This run uses the IHP SG13G2 PDK with a modified .lib file. The gates' delay, capacitance and power values were changed, so the results differ from those of the original IHP SG13G2. The other PDK files (.lef, .gds, wire RC) are unchanged.

## src/rtl/twos_to_signmag_seq_pkg.sv

```systemverilog
// Shared types and constants for the chunked two's-complement to
// sign-magnitude converter.
package twos_to_signmag_seq_pkg;

    typedef enum logic [1:0] {
        IDLE = 2'd0,
        RUN  = 2'd1,
        DONE = 2'd2
    } state_e;

    localparam int DEF_WIDTH = 64;
    localparam int DEF_CHUNK = 8;
    localparam int MAX_WIDTH = 1024;

    // Most negative value of a w-bit operand, right-aligned in MAX_WIDTH bits.
    function automatic logic [MAX_WIDTH-1:0] most_neg(input int w);
        logic [MAX_WIDTH-1:0] r;
        r        = '0;
        r[w-1]   = 1'b1;
        return r;
    endfunction

endpackage

```

## src/rtl/twos_to_signmag_seq_chunk_negate.sv

```systemverilog
// One chunk of the copy-through-first-one-then-invert negation rule.
// flip_in/flip_out chain the "first 1 already seen" state across chunks.
module chunk_negate #(
    parameter int CHUNK = 8
) (
    input  logic [CHUNK-1:0] chunk_in,
    input  logic             flip_in,
    input  logic             enable,
    output logic [CHUNK-1:0] chunk_out,
    output logic             flip_out
);

    logic f;

    always_comb begin
        chunk_out = chunk_in;
        f         = flip_in;
        for (int i = 0; i < CHUNK; i++) begin
            chunk_out[i] = (enable & f) ? ~chunk_in[i] : chunk_in[i];
            f            = f | chunk_in[i];
        end
        flip_out = enable & f;
    end

endmodule

```

## src/rtl/twos_to_signmag_seq.sv

```systemverilog
// Multi-cycle two's-complement to sign-magnitude converter, processing
// CHUNK bits per cycle LSB-first to keep the negation ripple short.
module twos_to_signmag_seq
    import twos_to_signmag_seq_pkg::*;
#(
    parameter int WIDTH = DEF_WIDTH,
    parameter int CHUNK = DEF_CHUNK
) (
    input  logic             clk,
    input  logic             clr,
    input  logic             start,
    input  logic [WIDTH-1:0] in,
    output logic             busy,
    output logic             done,
    output logic [WIDTH-1:0] mag,
    output logic             sign,
    output logic             ovf
);

    localparam int N     = WIDTH / CHUNK;
    localparam int CNT_W = (N > 1) ? $clog2(N) : 1;
    localparam logic [CNT_W-1:0] LAST = CNT_W'(N - 1);
    localparam logic [MAX_WIDTH-1:0] MN_FULL = most_neg(WIDTH);
    localparam logic [WIDTH-1:0] MIN_VAL = MN_FULL[WIDTH-1:0];

    state_e           state_q, state_d;
    logic [CNT_W-1:0] cnt_q, cnt_d;
    logic [WIDTH-1:0] work_q, work_d;
    logic             sign_q, sign_d;
    logic             flip_q, flip_d;
    logic             ovf_q, ovf_d;

    logic [CHUNK-1:0] chunk_in;
    logic [CHUNK-1:0] chunk_out;
    logic             flip_out;

    assign chunk_in = work_q[cnt_q*CHUNK +: CHUNK];

    chunk_negate #(
        .CHUNK(CHUNK)
    ) u_neg (
        .chunk_in (chunk_in),
        .flip_in  (flip_q),
        .enable   (sign_q),
        .chunk_out(chunk_out),
        .flip_out (flip_out)
    );

    always_comb begin
        state_d = state_q;
        cnt_d   = cnt_q;
        work_d  = work_q;
        sign_d  = sign_q;
        flip_d  = flip_q;
        ovf_d   = ovf_q;
        unique case (state_q)
            IDLE, DONE: begin
                if (start) begin
                    work_d  = in;
                    sign_d  = in[WIDTH-1];
                    flip_d  = 1'b0;
                    cnt_d   = '0;
                    ovf_d   = 1'b0;
                    state_d = RUN;
                end else if (state_q == DONE) begin
                    state_d = IDLE;
                end
            end
            RUN: begin
                work_d[cnt_q*CHUNK +: CHUNK] = chunk_out;
                flip_d = flip_out;
                cnt_d  = cnt_q + 1'b1;
                if (cnt_q == LAST) begin
                    cnt_d   = '0;
                    ovf_d   = sign_q & (work_d == MIN_VAL);
                    state_d = DONE;
                end
            end
            default: state_d = IDLE;
        endcase
    end

    always_ff @(posedge clk or posedge clr) begin
        if (clr) begin
            state_q <= IDLE;
            cnt_q   <= '0;
            work_q  <= '0;
            sign_q  <= 1'b0;
            flip_q  <= 1'b0;
            ovf_q   <= 1'b0;
        end else begin
            state_q <= state_d;
            cnt_q   <= cnt_d;
            work_q  <= work_d;
            sign_q  <= sign_d;
            flip_q  <= flip_d;
            ovf_q   <= ovf_d;
        end
    end

    assign busy = (state_q == RUN);
    assign done = (state_q == DONE);
    assign mag  = work_q;
    assign sign = sign_q;
    assign ovf  = ovf_q;

endmodule

```

## config.mk

```make
export PLATFORM = ihp-sg13g2
export DESIGN_NAME = twos_to_signmag_seq
export DESIGN_NICKNAME = d
export VERILOG_FILES = /design/src/rtl/twos_to_signmag_seq_pkg.sv /design/src/rtl/twos_to_signmag_seq_chunk_negate.sv /design/src/rtl/twos_to_signmag_seq.sv
export SDC_FILE = /design/constraint.sdc
export NUM_CORES = 1
export LEC_CHECK = 0
export BUFFER_PORTS_ARGS = -buffer_cell sg13g2_buf_2
export CAP_MARGIN = 20
export CORE_MARGIN = 25
export CORE_UTILIZATION = 56
export CTS_BUF_LIST = sg13g2_buf_8
export DETAILED_ROUTE_END_ITERATION = 12
export HOLD_SLACK_MARGIN = 0.15
export LIB_FILES = /design/modified/sg13g2_stdcell_typ_1p20V_25C.lib
export PLACE_DENSITY_LB_ADDON = 0.05
export SLEW_MARGIN = 20
export SYNTH_ARGS = -nofsm -noshare
export SYNTH_HDL_FRONTEND = slang
export SYNTH_HIERARCHICAL = 1
export SYNTH_SLANG_ARGS = --single-unit
```

## constraint.sdc

```tcl
create_clock -name clk -period 1.73 [get_ports clk]
set_input_delay 0.346 -clock clk [delete_from_list [all_inputs] [get_ports clk]]
set_output_delay 0.346 -clock clk [all_outputs]
set_load 0.02 [all_outputs]
```

## ihp-sg13g2_excerpts/config.mk

```make
# From ihp-sg13g2/config.mk (excerpt)
# The design's config.mk overrides what is set with ?=.
export DONT_USE_CELLS += \
sg13g2_lgcp_1 \
sg13g2_sighold \
sg13g2_slgcp_1 \
sg13g2_dfrbp_2
export IO_PLACER_V ?= Metal2
export IO_PLACER_H ?= Metal3
export CORE_MARGIN ?= 17.5
export PLACE_DENSITY ?= 0.65
export MIN_ROUTING_LAYER    ?= Metal2
export MAX_ROUTING_LAYER    ?= Metal5
```

## ihp-sg13g2_excerpts/tech.lef

```lef
# From ihp-sg13g2/lef/sg13g2_tech.lef (excerpt)
LAYER Metal1
  TYPE ROUTING ;
  DIRECTION HORIZONTAL ;
  PITCH 0.42 ;
  WIDTH 0.16 ;
END Metal1
LAYER Metal2
  TYPE ROUTING ;
  DIRECTION VERTICAL ;
  PITCH 0.48 ;
  WIDTH 0.20 ;
END Metal2
LAYER Metal3
  TYPE ROUTING ;
  DIRECTION HORIZONTAL ;
  PITCH 0.42 ;
  WIDTH 0.20 ;
END Metal3
LAYER Metal4
  TYPE ROUTING ;
  DIRECTION VERTICAL ;
  PITCH 0.48 ;
  WIDTH 0.20 ;
END Metal4
LAYER Metal5
  TYPE ROUTING ;
  DIRECTION HORIZONTAL ;
  PITCH 0.42 ;
  WIDTH 0.20 ;
END Metal5
# From ihp-sg13g2/lef/sg13g2_stdcell.lef (excerpt)
SITE CoreSite
  CLASS CORE ;
  SIZE 0.48 BY 3.78 ;
END CoreSite
```

## ihp-sg13g2_excerpts/setRC.tcl

```tcl
# From ihp-sg13g2/setRC.tcl (excerpt)
# kohm/um and pF/um, for estimates until the routed wires are extracted.
set_layer_rc -layer Metal2 -resistance 2.53519E-03 -capacitance 1.69121E-04
set_layer_rc -layer Metal3 -resistance 1.54329E-03 -capacitance 1.82832E-04
set_layer_rc -layer Metal4 -resistance 6.31424E-04 -capacitance 1.66454E-04
set_layer_rc -layer Metal5 -resistance 6.84051E-04 -capacitance 8.57431E-05
set_wire_rc -signal -resistance 2.07259E-03 -capacitance 1.73072E-04
set_wire_rc -clock -resistance 2.48603E-03 -capacitance 1.44812E-04
```

## ihp-sg13g2_excerpts/modified/cells.lib

```liberty
/* modified .lib (not the original values) */
/* Excerpt of the modified library that the flow read. It holds, for a selection of cell families,
   the type with the most instances after synthesis (run 1). Some cells of the worst setup path
   after layout (run 1) are included. Delay tables are given for some arcs of that path, cut to the
   rows and columns near its slews and loads. Of an arc's conditions, only those that set its delay
   on the path are kept. Further tables are examples, with their first few index points only.
   Everything else is left out. */
/* /design/modified/sg13g2_stdcell_typ_1p20V_25C.lib (modified) */
library (sg13g2_stdcell_typ_1p20V_25C) {
  delay_model : table_lookup;
  capacitive_load_unit (1,pf);
  leakage_power_unit : "1pW";
  time_unit : "1ns";
  voltage_unit : "1V";
  nom_voltage : 1.2;
  power_lut_template (POWER_7x7ds1) {
    variable_1 : input_transition_time;
    variable_2 : total_output_net_capacitance;
  }
  lu_table_template (TIMING_DELAY_7x7ds1) {
    variable_1 : input_net_transition;
    variable_2 : total_output_net_capacitance;
  }
  power_lut_template (passive_POWER_7x1ds1) {
    variable_1 : input_transition_time;
  }
  cell (sg13g2_a221oi_1) {
    area : 14.5152;
    pin (Y) {
      direction : "output";
      function : "!((A1*A2)+(B1*B2)+C1)";
      timing () {
        related_pin : "A2";
        timing_sense : negative_unate;
        timing_type : combinational;
        when : "(A1 * B1 * !B2 * !C1)";
        cell_rise (TIMING_DELAY_7x7ds1) {
          index_1 ("0.0186, 0.0966, 0.174");
          index_2 ("0.001, 0.0234, 0.039");
          values ( \
            "0.0782899, 0.210064, 0.300636", \
            "0.0982661, 0.23087, 0.321578", \
            "0.111837, 0.246327, 0.337179" \
          );
        }
      }
    }
    pin (A1) {
      direction : "input";
      capacitance : 0.00255123;
      rise_capacitance : 0.00252947;
      fall_capacitance : 0.00257299;
    }
    pin (A2) {
      direction : "input";
      capacitance : 0.00258212;
      rise_capacitance : 0.00262365;
      fall_capacitance : 0.0025406;
    }
    pin (B1) {
      direction : "input";
      capacitance : 0.0025151;
      rise_capacitance : 0.00250794;
      fall_capacitance : 0.00252225;
    }
    pin (B2) {
      direction : "input";
      capacitance : 0.00259771;
      rise_capacitance : 0.00265331;
      fall_capacitance : 0.00254211;
    }
    pin (C1) {
      direction : "input";
      capacitance : 0.00245607;
      rise_capacitance : 0.0025227;
      fall_capacitance : 0.00238945;
    }
  }
  cell (sg13g2_a22oi_1) {
    area : 10.8486;
    cell_leakage_power : 220.795;
    pin (Y) {
      direction : "output";
      function : "!((A1*A2)+(B1*B2))";
    }
    pin (A1) {
      direction : "input";
      capacitance : 0.0026691;
      rise_capacitance : 0.00264929;
      fall_capacitance : 0.00268892;
    }
    pin (A2) {
      direction : "input";
      capacitance : 0.00266229;
      rise_capacitance : 0.00270647;
      fall_capacitance : 0.00261812;
    }
    pin (B1) {
      direction : "input";
      capacitance : 0.00261257;
      rise_capacitance : 0.00273054;
      fall_capacitance : 0.0024946;
    }
    pin (B2) {
      direction : "input";
      capacitance : 0.00259324;
      rise_capacitance : 0.00264776;
      fall_capacitance : 0.00253872;
    }
  }
  cell (sg13g2_and2_1) {
    area : 9.072;
    cell_leakage_power : 312.375;
    pin (X) {
      direction : "output";
      function : "(A*B)";
      timing () {
        related_pin : "A";
        timing_sense : positive_unate;
        timing_type : combinational;
        cell_rise (TIMING_DELAY_7x7ds1) {
          index_1 ("0.0186, 0.0966");
          index_2 ("0.001, 0.0234, 0.039");
          values ( \
            "0.0404415, 0.0824, 0.109059", \
            "0.0600772, 0.102629, 0.129242" \
          );
        }
      }
    }
    pin (A) {
      direction : "input";
      capacitance : 0.00188149;
      rise_capacitance : 0.00188283;
      fall_capacitance : 0.00188015;
    }
    pin (B) {
      direction : "input";
      capacitance : 0.00187673;
      rise_capacitance : 0.00191623;
      fall_capacitance : 0.00183723;
    }
  }
  cell (sg13g2_buf_1) {
    area : 7.2576;
    cell_leakage_power : 205.19;
    pin (X) {
      direction : "output";
      function : "A";
    }
    pin (A) {
      direction : "input";
      capacitance : 0.00183335;
      rise_capacitance : 0.00185711;
      fall_capacitance : 0.00180958;
    }
  }
  cell (sg13g2_buf_2) {
    area : 9.072;
    pin (X) {
      direction : "output";
      function : "A";
      timing () {
        related_pin : "A";
        timing_sense : positive_unate;
        timing_type : combinational;
        cell_rise (TIMING_DELAY_7x7ds1) {
          index_1 ("0.0966, 0.174");
          index_2 ("0.001, 0.0468, 0.078");
          values ( \
            "0.056105, 0.0988338, 0.125064", \
            "0.0706398, 0.114257, 0.140528" \
          );
        }
      }
    }
    pin (A) {
      direction : "input";
      capacitance : 0.0021216;
      rise_capacitance : 0.00215703;
      fall_capacitance : 0.00208617;
    }
  }
  cell (sg13g2_dfrbpq_1) {
    area : 48.9888;
    cell_leakage_power : 1363.08;
    pin (Q) {
      direction : "output";
      function : "IQ";
      timing () {
        related_pin : "CLK";
        timing_sense : non_unate;
        timing_type : rising_edge;
        cell_rise (TIMING_DELAY_7x7ds1) {
          index_1 ("0.0186, 0.0966, 0.174");
          index_2 ("0.0648, 0.108, 0.18");
          values ( \
            "0.161636, 0.219016, 0.314621", \
            "0.17983, 0.237248, 0.332914", \
            "0.192083, 0.249483, 0.345111" \
          );
        }
      }
    }
    pin (CLK) {
      direction : "input";
      capacitance : 0.00274198;
      rise_capacitance : 0.00293966;
      fall_capacitance : 0.00251136;
      internal_power () {
        rise_power (passive_POWER_7x1ds1) {
          index_1 ("0.0186, 0.0966");
          values ( \
            "0.0104945, 0.0101275" \
          );
        }
      }
    }
    pin (D) {
      direction : "input";
      capacitance : 0.00140542;
      rise_capacitance : 0.00139543;
      fall_capacitance : 0.00141542;
    }
    pin (RESET_B) {
      direction : "input";
      capacitance : 0.00503579;
      rise_capacitance : 0.00504562;
      fall_capacitance : 0.0050276;
    }
    ff (IQ,IQN) {
      clear : "RESET_B'";
      clocked_on : "CLK";
      next_state : "D";
    }
  }
  cell (sg13g2_inv_1) {
    area : 5.4432;
    cell_leakage_power : 92.6147;
    pin (Y) {
      direction : "output";
      function : "!(A)";
      timing () {
        related_pin : "A";
        timing_sense : negative_unate;
        timing_type : combinational;
        cell_rise (TIMING_DELAY_7x7ds1) {
          index_1 ("0.0186, 0.0966");
          index_2 ("0.001, 0.0234");
          values ( \
            "0.0115162, 0.0475423", \
            "0.0223067, 0.0713322" \
          );
        }
      }
    }
    pin (A) {
      direction : "input";
      capacitance : 0.00217926;
      rise_capacitance : 0.00221859;
      fall_capacitance : 0.00213994;
    }
  }
  cell (sg13g2_mux2_1) {
    area : 18.144;
    pin (X) {
      direction : "output";
      function : "(!S*A0)+(S*A1)";
      timing () {
        related_pin : "A1";
        timing_sense : positive_unate;
        timing_type : combinational;
        cell_fall (TIMING_DELAY_7x7ds1) {
          index_1 ("0.0186, 0.0966, 0.174");
          index_2 ("0.001, 0.0234, 0.039");
          values ( \
            "0.0475268, 0.0841663, 0.10255", \
            "0.0630508, 0.100174, 0.118653", \
            "0.0748225, 0.112987, 0.131601" \
          );
        }
      }
    }
    pin (A0) {
      direction : "input";
      capacitance : 0.00244688;
      rise_capacitance : 0.00248425;
      fall_capacitance : 0.00240951;
    }
    pin (A1) {
      direction : "input";
      capacitance : 0.00253846;
      rise_capacitance : 0.00257567;
      fall_capacitance : 0.00250124;
    }
    pin (S) {
      direction : "input";
      capacitance : 0.00444427;
      rise_capacitance : 0.004485;
      fall_capacitance : 0.00440355;
    }
  }
  cell (sg13g2_mux4_1) {
    area : 38.1024;
    cell_leakage_power : 1213.58;
    pin (X) {
      direction : "output";
      function : "(A0*(!S0*!S1))+(A1*(S0*!S1))+(A2*(!S0*S1))+(A3*(S0*S1))";
      internal_power () {
        related_pin : "S1";
        rise_power (POWER_7x7ds1) {
          index_1 ("0.0186, 0.0966");
          index_2 ("0.001, 0.0234, 0.039");
          values ( \
            "0.00602354, 0.00626589, 0.00630291", \
            "0.00626119, 0.00655474, 0.00657402" \
          );
        }
      }
    }
    pin (A0) {
      direction : "input";
      capacitance : 0.00244851;
      rise_capacitance : 0.00248677;
      fall_capacitance : 0.00241025;
    }
    pin (A1) {
      direction : "input";
      capacitance : 0.00242857;
      rise_capacitance : 0.00246448;
      fall_capacitance : 0.00239267;
    }
    pin (A2) {
      direction : "input";
      capacitance : 0.00244732;
      rise_capacitance : 0.00248406;
      fall_capacitance : 0.00241058;
    }
    pin (A3) {
      direction : "input";
      capacitance : 0.00250167;
      rise_capacitance : 0.00253738;
      fall_capacitance : 0.00246595;
    }
    pin (S0) {
      direction : "input";
      capacitance : 0.00725893;
      rise_capacitance : 0.00865098;
      fall_capacitance : 0.00586687;
    }
    pin (S1) {
      direction : "input";
      capacitance : 0.00441588;
      rise_capacitance : 0.0044645;
      fall_capacitance : 0.00436726;
    }
  }
  cell (sg13g2_nand2_1) {
    area : 7.2576;
    cell_leakage_power : 202.302;
    pin (Y) {
      direction : "output";
      function : "!(A*B)";
      internal_power () {
        related_pin : "B";
        rise_power (POWER_7x7ds1) {
          index_1 ("0.0186, 0.0966");
          index_2 ("0.001, 0.0234");
          values ( \
            "0.00203324, 0.00218702", \
            "0.00187423, 0.00204513" \
          );
        }
      }
    }
    pin (A) {
      direction : "input";
      capacitance : 0.00291479;
      rise_capacitance : 0.00295692;
      fall_capacitance : 0.00287266;
    }
    pin (B) {
      direction : "input";
      capacitance : 0.0030079;
      rise_capacitance : 0.00312699;
      fall_capacitance : 0.0028888;
    }
  }
  cell (sg13g2_nand3b_1) {
    area : 12.7008;
    pin (Y) {
      direction : "output";
      function : "!(!A_N*B*C)";
      timing () {
        related_pin : "A_N";
        timing_sense : positive_unate;
        timing_type : combinational;
        cell_fall (TIMING_DELAY_7x7ds1) {
          index_1 ("0.0186, 0.0966");
          index_2 ("0.001, 0.0234, 0.039");
          values ( \
            "0.0685333, 0.192651, 0.27664", \
            "0.0969381, 0.221073, 0.305303" \
          );
        }
      }
    }
    pin (A_N) {
      direction : "input";
      capacitance : 0.00224479;
      rise_capacitance : 0.00227505;
      fall_capacitance : 0.00221452;
    }
    pin (B) {
      direction : "input";
      capacitance : 0.00300282;
      rise_capacitance : 0.00310958;
      fall_capacitance : 0.00289605;
    }
    pin (C) {
      direction : "input";
      capacitance : 0.00301974;
      rise_capacitance : 0.00314226;
      fall_capacitance : 0.00289722;
    }
  }
  cell (sg13g2_nor2_1) {
    area : 7.2576;
    cell_leakage_power : 102.825;
    pin (Y) {
      direction : "output";
      function : "!(A+B)";
      timing () {
        related_pin : "A";
        timing_sense : negative_unate;
        timing_type : combinational;
        cell_rise (TIMING_DELAY_7x7ds1) {
          index_1 ("0.0186, 0.0966, 0.174");
          index_2 ("0.001, 0.0234");
          values ( \
            "0.0381726, 0.157354", \
            "0.0597056, 0.185676", \
            "0.0714059, 0.210388" \
          );
        }
      }
    }
    pin (A) {
      direction : "input";
      capacitance : 0.00264539;
      rise_capacitance : 0.0026206;
      fall_capacitance : 0.00267019;
    }
    pin (B) {
      direction : "input";
      capacitance : 0.00253958;
      rise_capacitance : 0.00260371;
      fall_capacitance : 0.00247545;
    }
  }
  cell (sg13g2_o21ai_1) {
    area : 9.072;
    cell_leakage_power : 307.735;
    pin (Y) {
      direction : "output";
      function : "!((A1+A2)*B1)";
      timing () {
        related_pin : "A2";
        timing_sense : negative_unate;
        timing_type : combinational;
        cell_rise (TIMING_DELAY_7x7ds1) {
          index_1 ("0.0186, 0.0966");
          index_2 ("0.001, 0.0234");
          values ( \
            "0.0380145, 0.140637", \
            "0.0571333, 0.163795" \
          );
        }
      }
    }
    pin (A1) {
      direction : "input";
      capacitance : 0.00340527;
      rise_capacitance : 0.00349882;
      fall_capacitance : 0.00331171;
    }
    pin (A2) {
      direction : "input";
      capacitance : 0.00337401;
      rise_capacitance : 0.00356282;
      fall_capacitance : 0.0031852;
    }
    pin (B1) {
      direction : "input";
      capacitance : 0.00324173;
      rise_capacitance : 0.00333262;
      fall_capacitance : 0.00315084;
    }
  }
  cell (sg13g2_or2_1) {
    area : 9.072;
    cell_leakage_power : 309.068;
    pin (X) {
      direction : "output";
      function : "(A+B)";
    }
    pin (A) {
      direction : "input";
      capacitance : 0.00207375;
      rise_capacitance : 0.00206581;
      fall_capacitance : 0.00208168;
    }
    pin (B) {
      direction : "input";
      capacitance : 0.00192958;
      rise_capacitance : 0.00197313;
      fall_capacitance : 0.00188603;
    }
  }
  cell (sg13g2_or3_2) {
    area : 14.5152;
    pin (X) {
      direction : "output";
      function : "(A+B+C)";
      timing () {
        related_pin : "A";
        timing_sense : positive_unate;
        timing_type : combinational;
        cell_fall (TIMING_DELAY_7x7ds1) {
          index_1 ("0.0966, 0.174");
          index_2 ("0.001, 0.0468");
          values ( \
            "0.139956, 0.205698", \
            "0.15459, 0.220572" \
          );
        }
      }
    }
    pin (A) {
      direction : "input";
      capacitance : 0.00217198;
      rise_capacitance : 0.00217894;
      fall_capacitance : 0.00216501;
    }
    pin (B) {
      direction : "input";
      capacitance : 0.00211809;
      rise_capacitance : 0.00214732;
      fall_capacitance : 0.00208887;
    }
    pin (C) {
      direction : "input";
      capacitance : 0.00201324;
      rise_capacitance : 0.0020958;
      fall_capacitance : 0.00193067;
    }
  }
  cell (sg13g2_xnor2_1) {
    area : 14.5152;
    cell_leakage_power : 327.209;
    pin (Y) {
      direction : "output";
      function : "!(A^B)";
      timing () {
        related_pin : "B";
        timing_sense : non_unate;
        timing_type : combinational;
        cell_fall (TIMING_DELAY_7x7ds1) {
          index_1 ("0.0186, 0.0966, 0.174");
          index_2 ("0.0234, 0.039, 0.0648");
          values ( \
            "0.0781168, 0.114615, 0.174827", \
            "0.0989332, 0.135918, 0.196419", \
            "0.116669, 0.15537, 0.21665" \
          );
        }
      }
    }
    pin (A) {
      direction : "input";
      capacitance : 0.00404769;
      rise_capacitance : 0.00407159;
      fall_capacitance : 0.00402379;
    }
    pin (B) {
      direction : "input";
      capacitance : 0.00366358;
      rise_capacitance : 0.00367892;
      fall_capacitance : 0.00364825;
    }
  }
}
```

The following results are with the modified .lib, not the original.
; ---- Yosys cells after proc, flatten, opt, wreduce, memory -nomap -nowiden
; Cells that the tools add are included.
[totals]
inputBits = 67
reg_bits = 72
elab_cells = 73
out_inout_bits = 68
[classes]
addsub = 2
shift = 3
bitwise = 26
n_reduce_logical = 7
n_eq_ne = 7
muxes = 22
[ops]
columns = op, count
row1 = one-hot mux 64 bit (2 select lines), 1
row2 = bitwise mux 64 bit, 1
row3 = equality test 64 bit (second input constant), 1
row4 = two-way mux 64 bit, 1
row5 = variable shift 8 x 34 -> 64 bit (first input constant), 1
row6 = indexed part select 64 x 7 -> 8 bit, 1
row7 = indexed part select 8 x 34 -> 64 bit, 1
row8 = negator 6 -> 34 bit, 1
row9 = AND 1 bit, 10
row10 = two-way mux 1 bit, 10
row11 = NOT 1 bit, 8
row12 = OR 1 bit, 8
row13 = two-way mux 2 bit, 3
row14 = two-way mux 3 bit, 2
row15 = one-hot mux 3 bit (2 select lines), 1
row16 = AND reduction 2 bit, 3
row17 = one-hot mux 1 bit (2 select lines), 2
row18 = one-hot mux 2 bit (2 select lines), 1
row19 = adder 3 x 1 -> 3 bit (second input constant), 1
row20 = equality test 3 bit (second input constant), 1
row21 = != test 3 bit (second input constant), 1
row22 = AND reduction 3 bit, 1
row23 = equality test 2 x 1 -> 1 bit (second input constant), 1
row24 = equality test 2 bit (second input constant), 1
row25 = 5 further kinds, 5

; ---- Depth between registers and ports, before layout
; Gate-level depths: netlist (run 1).
[depth]
depth_word = 16
mapped_depth = 16
mapped_depth_nobuf = 11

; ---- Modules after synthesis
; Netlist (run 1), hierarchy kept.
[by_module_without_submodules]
columns = mod, area_each_um2, cells_per_inst, n_inst, seq_area_each_um2
row1 = twos_to_signmag_seq, 8110.3, 489, 1, 3527.2
row2 = chunk_negate, 299.4, 25, 1, 0.0

; ---- Worst setup path before layout (run 1)
; Ideal clock, no wire load.
[synth_path]
path_kind = register to register
start = register cnt_q[0]
end = register ovf_q (netlist: ovf)
t_arrival_ns = 1.362
path_buffers = 5
path_slack_ns = 0.310
setup_time_ns = 0.058
required_ns = 1.672
period_less_slack_ns = 1.420
path_stages_with_launch = 17
cell_sequence = dfrbpq_1 buf_8 buf_4 buf_1 mux4_1 mux2_1 or4_1 buf_4 o21ai_1 xnor2_1 buf_4 or3_2 or3_1 a221oi_1 nand4_1 nand3b_1 o21ai_1
[synth_between]
elab_chain_len = 16
elab_cells_between_ends = 42
cone_classes = add/sub: 1 / eq/ne: 3 / shift: 3 / mux: 11 / bitwise: 23 / reduce/logical: 1
[synth_rtl]
columns = element, line
row1 = from (decl), twos_to_signmag_seq.sv:27  ; logic [CNT_W-1:0] cnt_q, cnt_d;
row2 = from (signal assigned), twos_to_signmag_seq.sv:93  ; cnt_q <= cnt_d;
row3 = indexed part select 64 x 7 -> 8 bit, twos_to_signmag_seq.sv:37  ; assign chunk_in = work_q[cnt_q*CHUNK +: CHUNK];
row4 = via chunk_in[0], twos_to_signmag_seq.sv:33  ; logic [CHUNK-1:0] chunk_in;
row5 = OR 1 bit (7 in a row), twos_to_signmag_seq_chunk_negate.sv:20  ; f = f | chunk_in[i];
row6 = AND 1 bit, twos_to_signmag_seq_chunk_negate.sv:19  ; chunk_out[i] = (enable & f) ? ~chunk_in[i] : chunk_in[i];
row7 = two-way mux 1 bit, twos_to_signmag_seq_chunk_negate.sv:19
row8 = via chunk_out[7], twos_to_signmag_seq.sv:34  ; logic [CHUNK-1:0] chunk_out;
row9 = indexed part select 8 x 34 -> 64 bit, twos_to_signmag_seq.sv:70  ; work_d[cnt_q*CHUNK +: CHUNK] = chunk_out;
row10 = bitwise mux 64 bit, twos_to_signmag_seq.sv:70
row11 = equality test 64 bit, twos_to_signmag_seq.sv:75  ; ovf_d = sign_q & (work_d == MIN_VAL);
row12 = AND 1 bit, twos_to_signmag_seq.sv:75
row13 = two-way mux 1 bit, twos_to_signmag_seq.sv:73  ; if (cnt_q == LAST) begin
row14 = one-hot mux 1 bit (2 select lines), twos_to_signmag_seq.sv:56  ; unique case (state_q)
row15 = to (signal assigned), twos_to_signmag_seq.sv:97  ; ovf_q <= ovf_d;
row16 = to (decl), twos_to_signmag_seq.sv:31  ; logic ovf_q, ovf_d;
; The timed path passes the listed nets, and every way through them passes these cells. The select of a mux whose other input is x is not followed.
; A chain may end at the register's enable or synchronous reset.

; ---- Worst setup path after layout (run 1)
[layout_path]
start = register cnt_q[0]
end = register ovf_q (netlist: ovf)
[layout_between]
elab_cells_between_ends = 42
cone_classes = add/sub: 1 / eq/ne: 3 / shift: 3 / mux: 11 / bitwise: 23 / reduce/logical: 1
[layout_lines]
columns = element, line
row1 = indexed part select 64 x 7 -> 8 bit, twos_to_signmag_seq.sv:37
row2 = via chunk_in[0], twos_to_signmag_seq.sv:33
row3 = OR 1 bit (6 in a row), twos_to_signmag_seq_chunk_negate.sv:20
row4 = AND 1 bit, twos_to_signmag_seq_chunk_negate.sv:19
row5 = two-way mux 1 bit, twos_to_signmag_seq_chunk_negate.sv:19
row6 = via chunk_out[6], twos_to_signmag_seq.sv:34
row7 = indexed part select 8 x 34 -> 64 bit, twos_to_signmag_seq.sv:70
row8 = bitwise mux 64 bit, twos_to_signmag_seq.sv:70
row9 = equality test 64 bit, twos_to_signmag_seq.sv:75
row10 = AND 1 bit, twos_to_signmag_seq.sv:75
row11 = two-way mux 1 bit, twos_to_signmag_seq.sv:73
row12 = one-hot mux 1 bit (2 select lines), twos_to_signmag_seq.sv:56
; The timed path passes the listed nets, and every way through them passes these cells. The select of a mux whose other input is x is not followed.

; ---- Use of the excerpt's cells after synthesis (run 1)
[synth_cell_usage]
columns = lib_cell, count, area_um2
row1 = nand2_1, 98, 711.2
row2 = dfrbpq_1, 72, 3527.2
row3 = a22oi_1, 49, 531.6
row4 = o21ai_1, 31, 281.2
row5 = buf_1, 30, 217.7
row6 = inv_1, 23, 125.2
row7 = nor2_1, 18, 130.6
row8 = mux4_1, 16, 609.6
row9 = mux2_1, 15, 272.2
row10 = xnor2_1, 9, 130.6
row11 = nand3b_1, 9, 114.3
row12 = a221oi_1, 7, 101.6
row13 = buf_2, 6, 54.4
row14 = or2_1, 4, 36.3
row15 = and2_1, 3, 27.2
row16 = or3_2, 2, 29.0
row17 = other types (24), 122, 1509.6
row18 = total, 514, 8409.7

; ---- Cell delays on the worst setup path of the routed design (run 1)
; Extracted parasitics: loads include the wires, and delays are computed at the effective capacitance, not at the whole load.
[layout_launch]
path_kind = register to register
launch_clk_at_ns = 0.1143
[layout_arcs]
columns = lib_cell, pins, edge_in_out, wire_delay_in_ns, input_slew_ns, fanout, load_cap_pF, arc_delay_ns
row1 = dfrbpq_1, CLK to Q, rise to rise, 0.0000, 0.0177, 8, 0.0658, 0.1620
row2 = buf_2, A to X, rise to rise, 0.0003, 0.1296, 8, 0.0552, 0.1117
row3 = mux4_1, S0 to X, rise to fall, 0.0009, 0.0715, 1, 0.0030, 0.1122
row4 = mux2_1, A1 to X, fall to fall, 0.0000, 0.0187, 3, 0.0106, 0.0632
row5 = or4_1, B to X, fall to fall, 0.0001, 0.0271, 6, 0.0299, 0.2074
row6 = o21ai_1, A1 to Y, fall to rise, 0.0005, 0.0885, 1, 0.0079, 0.0923
row7 = xnor2_1, B to Y, rise to fall, 0.0001, 0.0739, 8, 0.0427, 0.1381
row8 = or3_2, A to X, fall to fall, 0.0002, 0.1464, 3, 0.0140, 0.1680
row9 = or3_1, C to X, fall to fall, 0.0002, 0.0408, 1, 0.0036, 0.0934
row10 = a221oi_1, A2 to Y, fall to rise, 0.0000, 0.0275, 1, 0.0039, 0.0974
row11 = nand4_1, A to Y, rise to fall, 0.0000, 0.0771, 1, 0.0028, 0.0824
row12 = nand3b_1, A_N to Y, fall to fall, 0.0000, 0.0690, 1, 0.0079, 0.1249
row13 = o21ai_1, A2 to Y, fall to rise, 0.0001, 0.0799, 1, 0.0024, 0.0597
[layout_capture]
t_arrival_ns = 1.6295
required_ns = 1.7852
path_slack_ns = 0.1557

The following results are with the modified .lib, not the original.
==> impl_summary.txt, run 1 <==
----------------------------------------------------
[Place]
  Placer congestion estimate ... 0.567
  IO Port Bufs ... 134
  Worst setup timing slack at the placement stage ... 0.194 ns
  Sum of net half-perimeters after detailed placement ... 19.9 mm

[STA]
  Final hold violations ... 0
  Maximum achievable frequency ... 0.635 GHz
  Max Slew Vio Count ... 0
  Part of the cycle the worst path needs ... 0.910
  Endpoints failing setup ... 0
  Min Tclk post-route ... 1.57 ns
  Accumulated negative setup slack ... 0 ns
  Final worst setup slack ... 0.156 ns
  Pins over their fanout limit ... 1
  Actual slew at the worst max-slew pin ... 0.397 ns
  Setup repair after global routing missed its margin ... no
  Clock Skews ... 0.00722 ns
  Worst hold slack ... 0.155 ns
  Slew Limit Headroom ... 0.842

[Route]
  Highest metal layer with signal wires ... Metal5
  # DRC ... 0
  WL/cell ... 37.1 um
  Metal2 WL ... 12.1 mm
  Routed via count ... 4623
  Iteration-0 DRC Markers ... 351
  WL final ... 24.8 mm
  Wire length on Metal3 ... 11.1 mm
  Antenna violation net count after detailed routing ... 0
  Metal4 WL ... 1.54 mm
  Routed vias/inst ... 6.90
  Pre-antenna DRT Iters ... 5

[Layout]
  Final core area utilization ... 0.667
  Filler cell count in the final layout ... 762
  Area added between synthesis and finish ... 16.9%
  Most frequent standard cell in the layout excluding fill and tap cells ... buf_2
  Antenna cells ... 0
  Total Nets Final ... 731
  Highest-count cells in the layout ignoring fill and taps ... buf_2 (136), nand2_1 (98), dfrbpq_1 (72)
  Layout cell share with drive strength beyond 1 ... 0.266

[Critical path]
  Kind of critical path ... flop to flop
  Cell breakdown of the critical path ... buf_2 > mux4_1 > mux2_1 > or4_1 > o21ai_1 > xnor2_1 > or3_2 > or3_1 > a221oi_1 > nand4_1 > nand3b_1 > o21ai_1
  Data arrival time of the critical path ... 1.63 ns
  Worst setup SP type ... flop
  CP bufs+invs ... 1
  Category of the worst setup path capture point ... flop
  Maximum fanout encountered on the critical timing path ... 8
  Crit-path most repeated cell ... o21ai_1
  Kind of cell adding the most delay to the critical path ... simple AND/OR/NAND/NOR gates
  Required @ worst endpoint ... 1.79 ns
  Reg2reg start ... cnt_q[0]$_DFFE_PP0P_
  Critical Path Start ... cnt_q[0]$_DFFE_PP0P_
  CP max stage delay ... 0.21 ns
  CP max stage cell ... or4_1

[GRT]
  Number of global-route vias before repair ... 4642
  Leftover overflow at the end of global routing ... 0
  GRT Overall Usage ... 0.114
  Number of antenna violations at the first check in global routing ... 0
  Largest net degree at the start of global routing ... 17
  Wire length of the first global-routing pass ... 36.7 mm

[Floorplanning]
  Initial standard-cell utilization of the core ... 0.570
  Count of boundary I/O pins ... 135
  Die width ... 173 um
  Chip Height ... 173 um
  Core outline area ... 14700 sq um
  DIE AREA ... 29800 sq um
  Tapcells inserted ... 0
  Total number of placement rows ... 32

[Synthesis]
  Library cells used by synthesis ... 40
  Portion of the post-synthesis area used by sequential elements ... 0.419
  Synthesized area per cell ... 16.4 sq um
  Portion of synthesized cell area occupied by the leading cell type ... 0.419
  Mapped cell area ... 8410 sq um
  Cell taking the most area after synthesis ... dfrbpq_1
  Post-synthesis net count ... 581
  Synth Register Bits ... 72
  Post-synthesis cell count ... 514
  Synth area leaders ... dfrbpq_1 (42%), nand2_1 (8.5%), mux4_1 (7.2%)
  Count of synthesis-stage warnings from yosys ... 4

[Clock tree]
  Post-CTS Resized ... 0
  Hold bufs inserted after CTS ... 0
  TritonCTS clock tree ... built
  Buffer cell driving the clock tree root ... buf_8
  Total CTS buffers ... 17
  Buffers inserted during post-CTS setup optimization ... 0
  CTS H-tree lvls ... 4
  CTS sink count ... 72
  Maximum clock path buffer count ... 2
  Clock transition at the registers of the reported paths ... 0.02 ns
  Insertion delay of the later-clocked pin in the worst-skew pair ... 0.12 ns

[Outcome]
  Outcome ... complete, but fails checks
  Violations in the final reports ... fanout limit

[Job]
  Maximum Capacitance Violations ... 0

[Worst hold path]
  Hold_sp ... mag[22]$_DFFE_PP0P_
  Path type of the worst min-delay path ... flop to flop

----------------------------------------------------
## cell type report
class | instances | area [sq um] | area share
inverter | 26 | 151 | 0.0153
clock inverter | 8 | 43.5 | 0.00443
sequential | 72 | 3530 | 0.359
clock buffer | 17 | 401 | 0.0408
multi-input combinational | 366 | 4150 | 0.422
timing repair buffer | 181 | 1560 | 0.159
## worst paths after layout
check,to,slack (ns),cells past startpoint
setup / recovery,ovf$_DFFE_PP0P_,0.16,12
hold / removal,mag[22]$_DFFE_PP0P_,0.15,2
setup reg to reg,ovf$_DFFE_PP0P_,0.16,12
hold reg to reg,mag[22]$_DFFE_PP0P_,0.15,2
max in group asynchronous,mag[63]$_DFFE_PP0P_,0.91,6
min in group asynchronous,mag[2]$_DFFE_PP0P_,0.40,2
## through the flow
step	cell area [sq um]	std cells
2_1_floorplan	8410	514
3_3_place_gp	9390	645
3_5_place_dp	9390	645
4_1_cts	9830	670
5_1_grt	9830	670
6_report	9830	670
## registers in the layout (all words and copies together), names as in the netlist
register	count
mag	64
cnt_q	3
state_q	2
flip_q	1
ovf	1
sign	1
## worst reg2reg max path, stage delays in order (launching register included)
cell,delay (ns)
dfrbpq_1,0.16
buf_2,0.11
mux4_1,0.11
mux2_1,0.06
or4_1,0.21
o21ai_1,0.09
xnor2_1,0.14
or3_2,0.17
or3_1,0.09
a221oi_1,0.10
nand4_1,0.08
nand3b_1,0.12
o21ai_1,0.06
## synth_stat cells, drive strengths merged
cell,count
a21o,10
a21oi,18
a221oi,7
a22oi,49
and2,3
and3,1
and4,1
buf,50
dfrbpq,72
inv,26
mux2,16
mux4,16
nand2,98
nand2b,21
nand3,3
nand3b,9
nand4,2
nor2,23
nor2b,8
nor3,11
nor4,16
o21ai,31
or2,6
or3,5
or4,3
xnor2,9
## cell families (layout without fill, tap and decap cells)
family                    after synthesis  count (layout)  share of synthesized area
xor gates and xnor gates                9               9                     0.0155
muxes                                  32              32                      0.107
AOI/OAI and AO/OA                     115             115                      0.143
DFF                                    72              72                      0.419
and+or+nand+nor                       210             210                      0.227
buffers and inverters                  76             232                     0.0872
## per-layer routing
metal | up-vias | global-route usage
Metal5 | - | 0
Metal1 | 2189 | -
Metal3 | 234 | 0.184
Metal2 | 2196 | 0.277
Metal4 | 4 | 0.00599
Power of run 1 is not shown: default switching activity piles up to over one toggle a cycle in this logic, so the estimate is an artifact.
==> inputs of run 2 (changes only) <==
--- a/config.mk
+++ b/config.mk
@@ -11,6 +11,7 @@
 export CORE_UTILIZATION = 56
 export CTS_BUF_LIST = sg13g2_buf_8
 export DETAILED_ROUTE_END_ITERATION = 12
+export GPL_TIMING_DRIVEN = 0
 export HOLD_SLACK_MARGIN = 0.15
 export LIB_FILES = /design/modified/sg13g2_stdcell_typ_1p20V_25C.lib
 export PLACE_DENSITY_LB_ADDON = 0.05
The following results are with the modified .lib, not the original.
==> run 2 against run 1 <==
Against the previous run:
- worst hold slack is essentially flat
- the flow still finishes with violations (fanout limit)
- die area did not move
- highest routed layer unchanged
- final area increased by 6.4%
==> impl_summary.txt, run 2 (synthesized netlist as in run 1, its figures left out) <==
----------------------------------------------------
[Clock tree]
  CTS H-tree lvls ... 4
  TritonCTS clock tree ... built
  Buffer cell driving the clock tree root ... buf_8
  CTS sink count ... 72
  Total CTS buffers ... 17
  Maximum clock path buffer count ... 2
  Clock transition at the registers of the reported paths ... 0.02 ns
  Insertion delay of the later-clocked pin in the worst-skew pair ... 0.12 ns

[Place]
  Sum of net half-perimeters after detailed placement ... 20.9 mm
  Placement Cell Area ... 9900 sq um
  Worst setup timing slack at the placement stage ... -0.117 ns
  Placer congestion estimate ... 0.551
  IO Port Bufs ... 134
  Cells after DPL ... 686

[STA]
  Slew Limit Headroom ... 0.865
  Pins over their fanout limit ... 1
  Min Tclk post-route ... 1.65 ns
  Actual slew at the worst max-slew pin ... 0.337 ns
  Endpoints failing setup ... 0
  Setup repair after global routing missed its margin ... no
  Maximum achievable frequency ... 0.607 GHz
  Max Slew Vio Count ... 0
  Final hold violations ... 0
  Clock Skews ... 0.00495 ns
  Part of the cycle the worst path needs ... 0.953
  Final worst setup slack ... 0.0814 ns

[Worst hold path]
  Path type of the worst min-delay path ... flop to flop
  Worst Hold Endpoint ... mag[61]$_DFFE_PP0P_
  Number of instances on the worst hold path ... 2
  Hold_sp ... mag[61]$_DFFE_PP0P_

[GRT]
  Leftover overflow at the end of global routing ... 0
  Wire length of the first global-routing pass ... 37.5 mm
  Number of antenna violations at the first check in global routing ... 0
  Largest net degree at the start of global routing ... 17
  GRT Overall Usage ... 0.119
  Number of global-route vias before repair ... 4686

[Critical path]
  Cell breakdown of the critical path ... buf_8 > buf_4 > buf_2 > buf_1 > buf_8 > mux4_1 > mux2_1 > or4_1 > buf_4 > o21ai_1 > xnor2_1 > buf_4 > or3_2 > or3_1 > a221oi_1 > nand4_1 > nand3b_1 > o21ai_1
  Crit-path most repeated cell ... buf_4
  Worst reg2reg setup slack ... 0.08 ns
  CP max stage delay ... 0.14 ns
  CP max stage cell ... or3_2
  Worst setup SP type ... flop
  Kind of cell adding the most delay to the critical path ... simple AND/OR/NAND/NOR gates
  Required @ worst endpoint ... 1.79 ns
  Kind of critical path ... flop to flop
  Reg2reg start ... cnt_q[0]$_DFFE_PP0P_
  Crit Reg-Reg Endpoint ... ovf$_DFFE_PP0P_
  Category of the worst setup path capture point ... flop
  Data arrival time of the critical path ... 1.71 ns
  Number of cells on the worst reg-to-reg path ... 18
  Maximum fanout encountered on the critical timing path ... 8
  CP bufs+invs ... 7

[Floorplanning]
  Count of boundary I/O pins ... 135
  Total number of placement rows ... 32
  Die width ... 173 um
  Tapcells inserted ... 0
  Chip Height ... 173 um
  Initial standard-cell utilization of the core ... 0.570
  DIE AREA ... 29800 sq um
  Core outline area ... 14700 sq um

[Layout]
  Area added between synthesis and finish ... 24.4%
  Layout cell share with drive strength beyond 1 ... 0.290
  Area of all placed cells without fillers ... 10500 sq um
  Final core area utilization ... 0.709
  Number of standard cells in the layout, taps in and fillers out ... 713
  Max reg flops ... 64
  Antenna cells ... 0
  Highest-count cells in the layout ignoring fill and taps ... buf_2 (145), nand2_1 (98), dfrbpq_1 (72)
  Most frequent standard cell in the layout excluding fill and tap cells ... buf_2
  Total Nets Final ... 774

[Route]
  Metal2 WL ... 12.9 mm
  Routed via count ... 4925
  WL/cell ... 36.6 um
  Routed vias/inst ... 6.91
  WL final ... 26.1 mm
  Metal4 WL ... 2.07 mm
  Wire length on Metal3 ... 11.0 mm
  # DRC ... 0
  Pre-antenna DRT Iters ... 5
  Antenna violation net count after detailed routing ... 0
  Iteration-0 DRC Markers ... 452

[Job]
  Maximum Capacitance Violations ... 0

[Outcome]
  Outcome ... complete, but fails checks
  Violations in the final reports ... fanout limit

----------------------------------------------------
-- run 2: changes by cell type in the layout (fill, tap and decap cells not counted) --
| cell | previous run | this run |
|---|---|---|
| buf_1 | 45 | 58 |
| buf_16 | 0 | 2 |
| buf_2 | 136 | 145 |
| buf_4 | 0 | 9 |
| buf_8 | 17 | 26 |
| dlygate4sd3_1 | 0 | 1 |
-- run 2: worst min-delay path: cells and delay by family, from the launching register on --
kind / cells / cell delay, ns
AOI/OAI and AO/OA: 1 / 0.03
DFF: 1 / 0.10
buffers and inverters: 1 / 0.02
-- run 2: layout make-up --
| cell class | instances | area (sq um) |
|---|---|---|
| clock buffers | 17 | 401 |
| plain buffers | 50 | 591 |
| flip-flops and latches | 72 | 3530 |
| inverters | 26 | 151 |
| clock inverters | 8 | 43.5 |
| fillers | 752 | 4290 |
| multi-input cells | 366 | 4150 |
| repair buffers | 174 | 1590 |
-- run 2: stage by stage --
step                TNS (ns)  hold WS (ns)
floorplan                  0         0.141
detailed placement    -0.117         0.149
CTS                        0         0.153
finish                     0         0.155
global route               0         0.160
global placement           0         0.145
-- run 2: worst max path at each step --
stage          slack, ns              end            startpoint  depth (start not counted)
6_report            0.08  ovf$_DFFE_PP0P_  cnt_q[0]$_DFFE_PP0P_                         18
5_1_grt            0.005  ovf$_DFFE_PP0P_  cnt_q[0]$_DFFE_PP0P_                         18
4_1_cts           0.0008  ovf$_DFFE_PP0P_  cnt_q[1]$_DFFE_PP0P_                         18
3_5_place_dp       -0.12  ovf$_DFFE_PP0P_  cnt_q[1]$_DFFE_PP0P_                         19
3_3_place_gp        0.09  ovf$_DFFE_PP0P_  cnt_q[0]$_DFFE_PP0P_                         15
2_1_floorplan       0.31  ovf$_DFFE_PP0P_  cnt_q[0]$_DFFE_PP0P_                         16
-- run 2: layer usage --
layer	track usage	part of all wire	vias to the layer above
Metal3	0.178	0.42	311
Metal4	0.00584	0.079	20
Metal1	-	-	2288
Metal2	0.307	0.49	2306
Metal5	0.000483	0.0051	-
-- run 2: timing repair --
| item | in CTS | in global routing |
|---|---|---|
| hold buffers | 1 | 0 |
| setup buffers | 1 | 0 |
| resized for setup | 5 | 16 |
| cloned | 0 | 0 |
| setup endpoints to repair | 1 | 1 |
| pin swaps | 1 | 6 |
| endpoints found under the hold margin | 1 | 0 |
Power of run 2 is left out for the same reason.
==> inputs of run 3 (changes only) <==
--- a/config.mk
+++ b/config.mk
@@ -8,7 +8,7 @@
 export BUFFER_PORTS_ARGS = -buffer_cell sg13g2_buf_2
 export CAP_MARGIN = 20
 export CORE_MARGIN = 25
-export CORE_UTILIZATION = 56
+export CORE_UTILIZATION = 53
 export CTS_BUF_LIST = sg13g2_buf_8
 export DETAILED_ROUTE_END_ITERATION = 12
 export GPL_TIMING_DRIVEN = 0
@@ -18,5 +18,4 @@
 export SLEW_MARGIN = 20
 export SYNTH_ARGS = -nofsm -noshare
 export SYNTH_HDL_FRONTEND = slang
-export SYNTH_HIERARCHICAL = 1
 export SYNTH_SLANG_ARGS = --single-unit
The following results are with the modified .lib, not the original.
==> run 3 against run 2 <==
Against the previous run:
- the flow still finishes with violations (fanout limit)
- register-to-register slack better by 0.04 ns
- final area is 3.3% higher
- clock-buffer cell count stayed put
- cell count is 7.6% higher
- via count is 11% higher
- sequential cell count stayed put
- critical path depth is 2 lower
- worst hold slack better by 0.020 ns
- non-clock buffer count is 3 higher
- critical path type unchanged
==> impl_summary.txt, run 3 <==
----------------------------------------------------
[Synthesis]
  Mapped cell area ... 8840 sq um
  Library cells used by synthesis ... 39
  Synth Register Bits ... 72
  Portion of the post-synthesis area used by sequential elements ... 0.399
  Synth area leaders ... dfrbpq_1 (40%), o21ai_1 (9.6%), a22oi_1 (7.0%)
  Top_reg_cell synth ... dfrbpq_1
  Leading cell type by number of instances after synthesis ... o21ai_1
  Cell taking the most area after synthesis ... dfrbpq_1
  Top post-synthesis cells by count ... o21ai_1 (93), dfrbpq_1 (72), a22oi_1 (57)
  Synthesized area per cell ... 15.6 sq um
  Post-synthesis cell count ... 566
  Count of synthesis-stage warnings from yosys ... 1
  Portion of synthesized cell area occupied by the leading cell type ... 0.399
  Post-synthesis net count ... 633

[Clock tree]
  Buffers inserted during post-CTS setup optimization ... 0
  TritonCTS clock tree ... built
  Buffer cell driving the clock tree root ... buf_8
  Insertion delay of the later-clocked pin in the worst-skew pair ... 0.12 ns
  CTS H-tree lvls ... 4
  Maximum clock path buffer count ... 2
  Total CTS buffers ... 17
  Clock transition at the registers of the reported paths ... 0.02 ns
  Hold bufs inserted after CTS ... 0
  CTS sink count ... 72

[Route]
  WL final ... 29.7 mm
  Routed via count ... 5464
  Iteration-0 DRC Markers ... 511
  # DRC ... 0
  WL/cell ... 38.7 um
  Pre-antenna DRT Iters ... 6
  Metal4 WL ... 2.55 mm
  Wire length on Metal3 ... 13.0 mm
  Metal2 WL ... 14.1 mm
  Antenna violation net count after detailed routing ... 0
  Routed vias/inst ... 7.12

[GRT]
  Wire length of the first global-routing pass ... 42.8 mm
  Number of global-route vias before repair ... 5304
  Largest net degree at the start of global routing ... 17
  Leftover overflow at the end of global routing ... 0
  GRT Overall Usage ... 0.125
  Number of antenna violations at the first check in global routing ... 0

[Floorplanning]
  Initial standard-cell utilization of the core ... 0.551
  Count of boundary I/O pins ... 135
  Total number of placement rows ... 33
  Chip Height ... 179 um
  Core outline area ... 16000 sq um
  Tapcells inserted ... 0
  Die width ... 179 um
  DIE AREA ... 32100 sq um

[STA]
  Endpoints failing setup ... 0
  Min Tclk post-route ... 1.61 ns
  Final hold violations ... 0
  Part of the cycle the worst path needs ... 0.928
  Worst hold slack ... 0.175 ns
  Max Slew Vio Count ... 0
  Setup repair after global routing missed its margin ... no
  Clock Skews ... 0.00721 ns
  Final worst setup slack ... 0.124 ns
  Slew Limit Headroom ... 0.848
  Maximum achievable frequency ... 0.623 GHz
  Pins over their fanout limit ... 1
  Actual slew at the worst max-slew pin ... 0.380 ns

[Place]
  Placer congestion estimate ... 0.579
  IO Port Bufs ... 134
  Sum of net half-perimeters after detailed placement ... 24.2 mm
  Worst setup timing slack at the placement stage ... -0.0248 ns
  Placement Cell Area ... 10400 sq um

[Outcome]
  Outcome ... complete, but fails checks
  Violations in the final reports ... fanout limit

[Critical path]
  Worst reg2reg setup slack ... 0.12 ns
  Worst setup SP type ... flop
  Data arrival time of the critical path ... 1.67 ns
  Maximum fanout encountered on the critical timing path ... 8
  Required @ worst endpoint ... 1.80 ns
  Kind of critical path ... flop to flop
  Category of the worst setup path capture point ... flop

[Layout]
  Final core area utilization ... 0.673
  Max reg flops ... 64
  Area added between synthesis and finish ... 22.3%
  Total Nets Final ... 828
  Highest-count cells in the layout ignoring fill and taps ... buf_2 (150), o21ai_1 (93), dfrbpq_1 (72)
  Antenna cells ... 0
  Layout cell share with drive strength beyond 1 ... 0.250
  Most frequent standard cell in the layout excluding fill and tap cells ... buf_2
  Area of all placed cells without fillers ... 10800 sq um

[Job]
  Maximum Capacitance Violations ... 0

[Worst hold path]
  Path type of the worst min-delay path ... flop to flop

----------------------------------------------------
[run 3: kinds of logic (layout without fill, tap and decap cells)]
logic type             after synthesis  in the layout  share of synthesized area
AO/OA/AOI/OAI                      202            202                      0.229
XOR/XNOR                             8              8                     0.0131
buffers and inverters               73            274                     0.0867
flip-flops                          72             72                      0.399
multiplexers                        34             34                     0.0924
AND/OR/NAND/NOR                    177            177                      0.180
[run 3: worst max-delay path, cell delays in order, from the launching register on]
cell,delay (ns)
dfrbpq_1,0.09
buf_8,0.04
buf_2,0.09
buf_16,0.06
buf_2,0.10
buf_16,0.06
buf_2,0.08
buf_2,0.06
buf_1,0.11
nand3_1,0.15
nor2_1,0.09
o21ai_1,0.05
nor4_2,0.12
nand4_1,0.13
nor4_2,0.13
and4_1,0.13
a21o_1,0.06
[run 3: stage by stage]
stage | setup TNS (ns) | cells
after floorplan | 0 | 566
after global placement | 0 | 700
after detailed placement | -0.0248 | 742
after global routing | 0 | 767
final | 0 | 767
after CTS | 0 | 767
[run 3: path summary, 6_finish.rpt]
path / startpoint / to / cells after the start
worst max-delay path: cnt_q[1]$_DFFE_PP0P_ / ovf$_DFFE_PP0P_ / 16
worst min-delay path: mag[56]$_DFFE_PP0P_ / mag[56]$_DFFE_PP0P_ / 2
worst max register to register: cnt_q[1]$_DFFE_PP0P_ / ovf$_DFFE_PP0P_ / 16
worst min register to register: mag[56]$_DFFE_PP0P_ / mag[56]$_DFFE_PP0P_ / 2
max in group asynchronous: clr / cnt_q[2]$_DFFE_PP0P_ / 5
min in group asynchronous: clr / state_q[1]$_DFFE_PP0P_ / 3
[run 3: timing repair]
| item | in CTS | in global routing |
|---|---|---|
| endpoints found under the setup margin | 1 | 1 |
| pin swaps | 0 | 2 |
| gates resized for setup | 1 | 2 |
[run 3: layout make-up]
cell class                      count  area [sq um]
Fill cell                         824          5240
Multi-Input combinational cell    421          4540
Sequential cell                    72          3530
Timing Repair Buffer              176          1530
Buffer                             51           635
Clock buffer                       17           401
Inverter                           22           131
Clock inverter                      8          43.5
[run 3: layer usage]
metal   vias up  share of wire  track usage
Metal1     2528              -            -
Metal2     2595           0.47        0.306
Metal3      334           0.44        0.194
Metal4        7          0.086       0.0142
Metal5        -         0.0012            0
Power of run 3 is left out for the same reason.
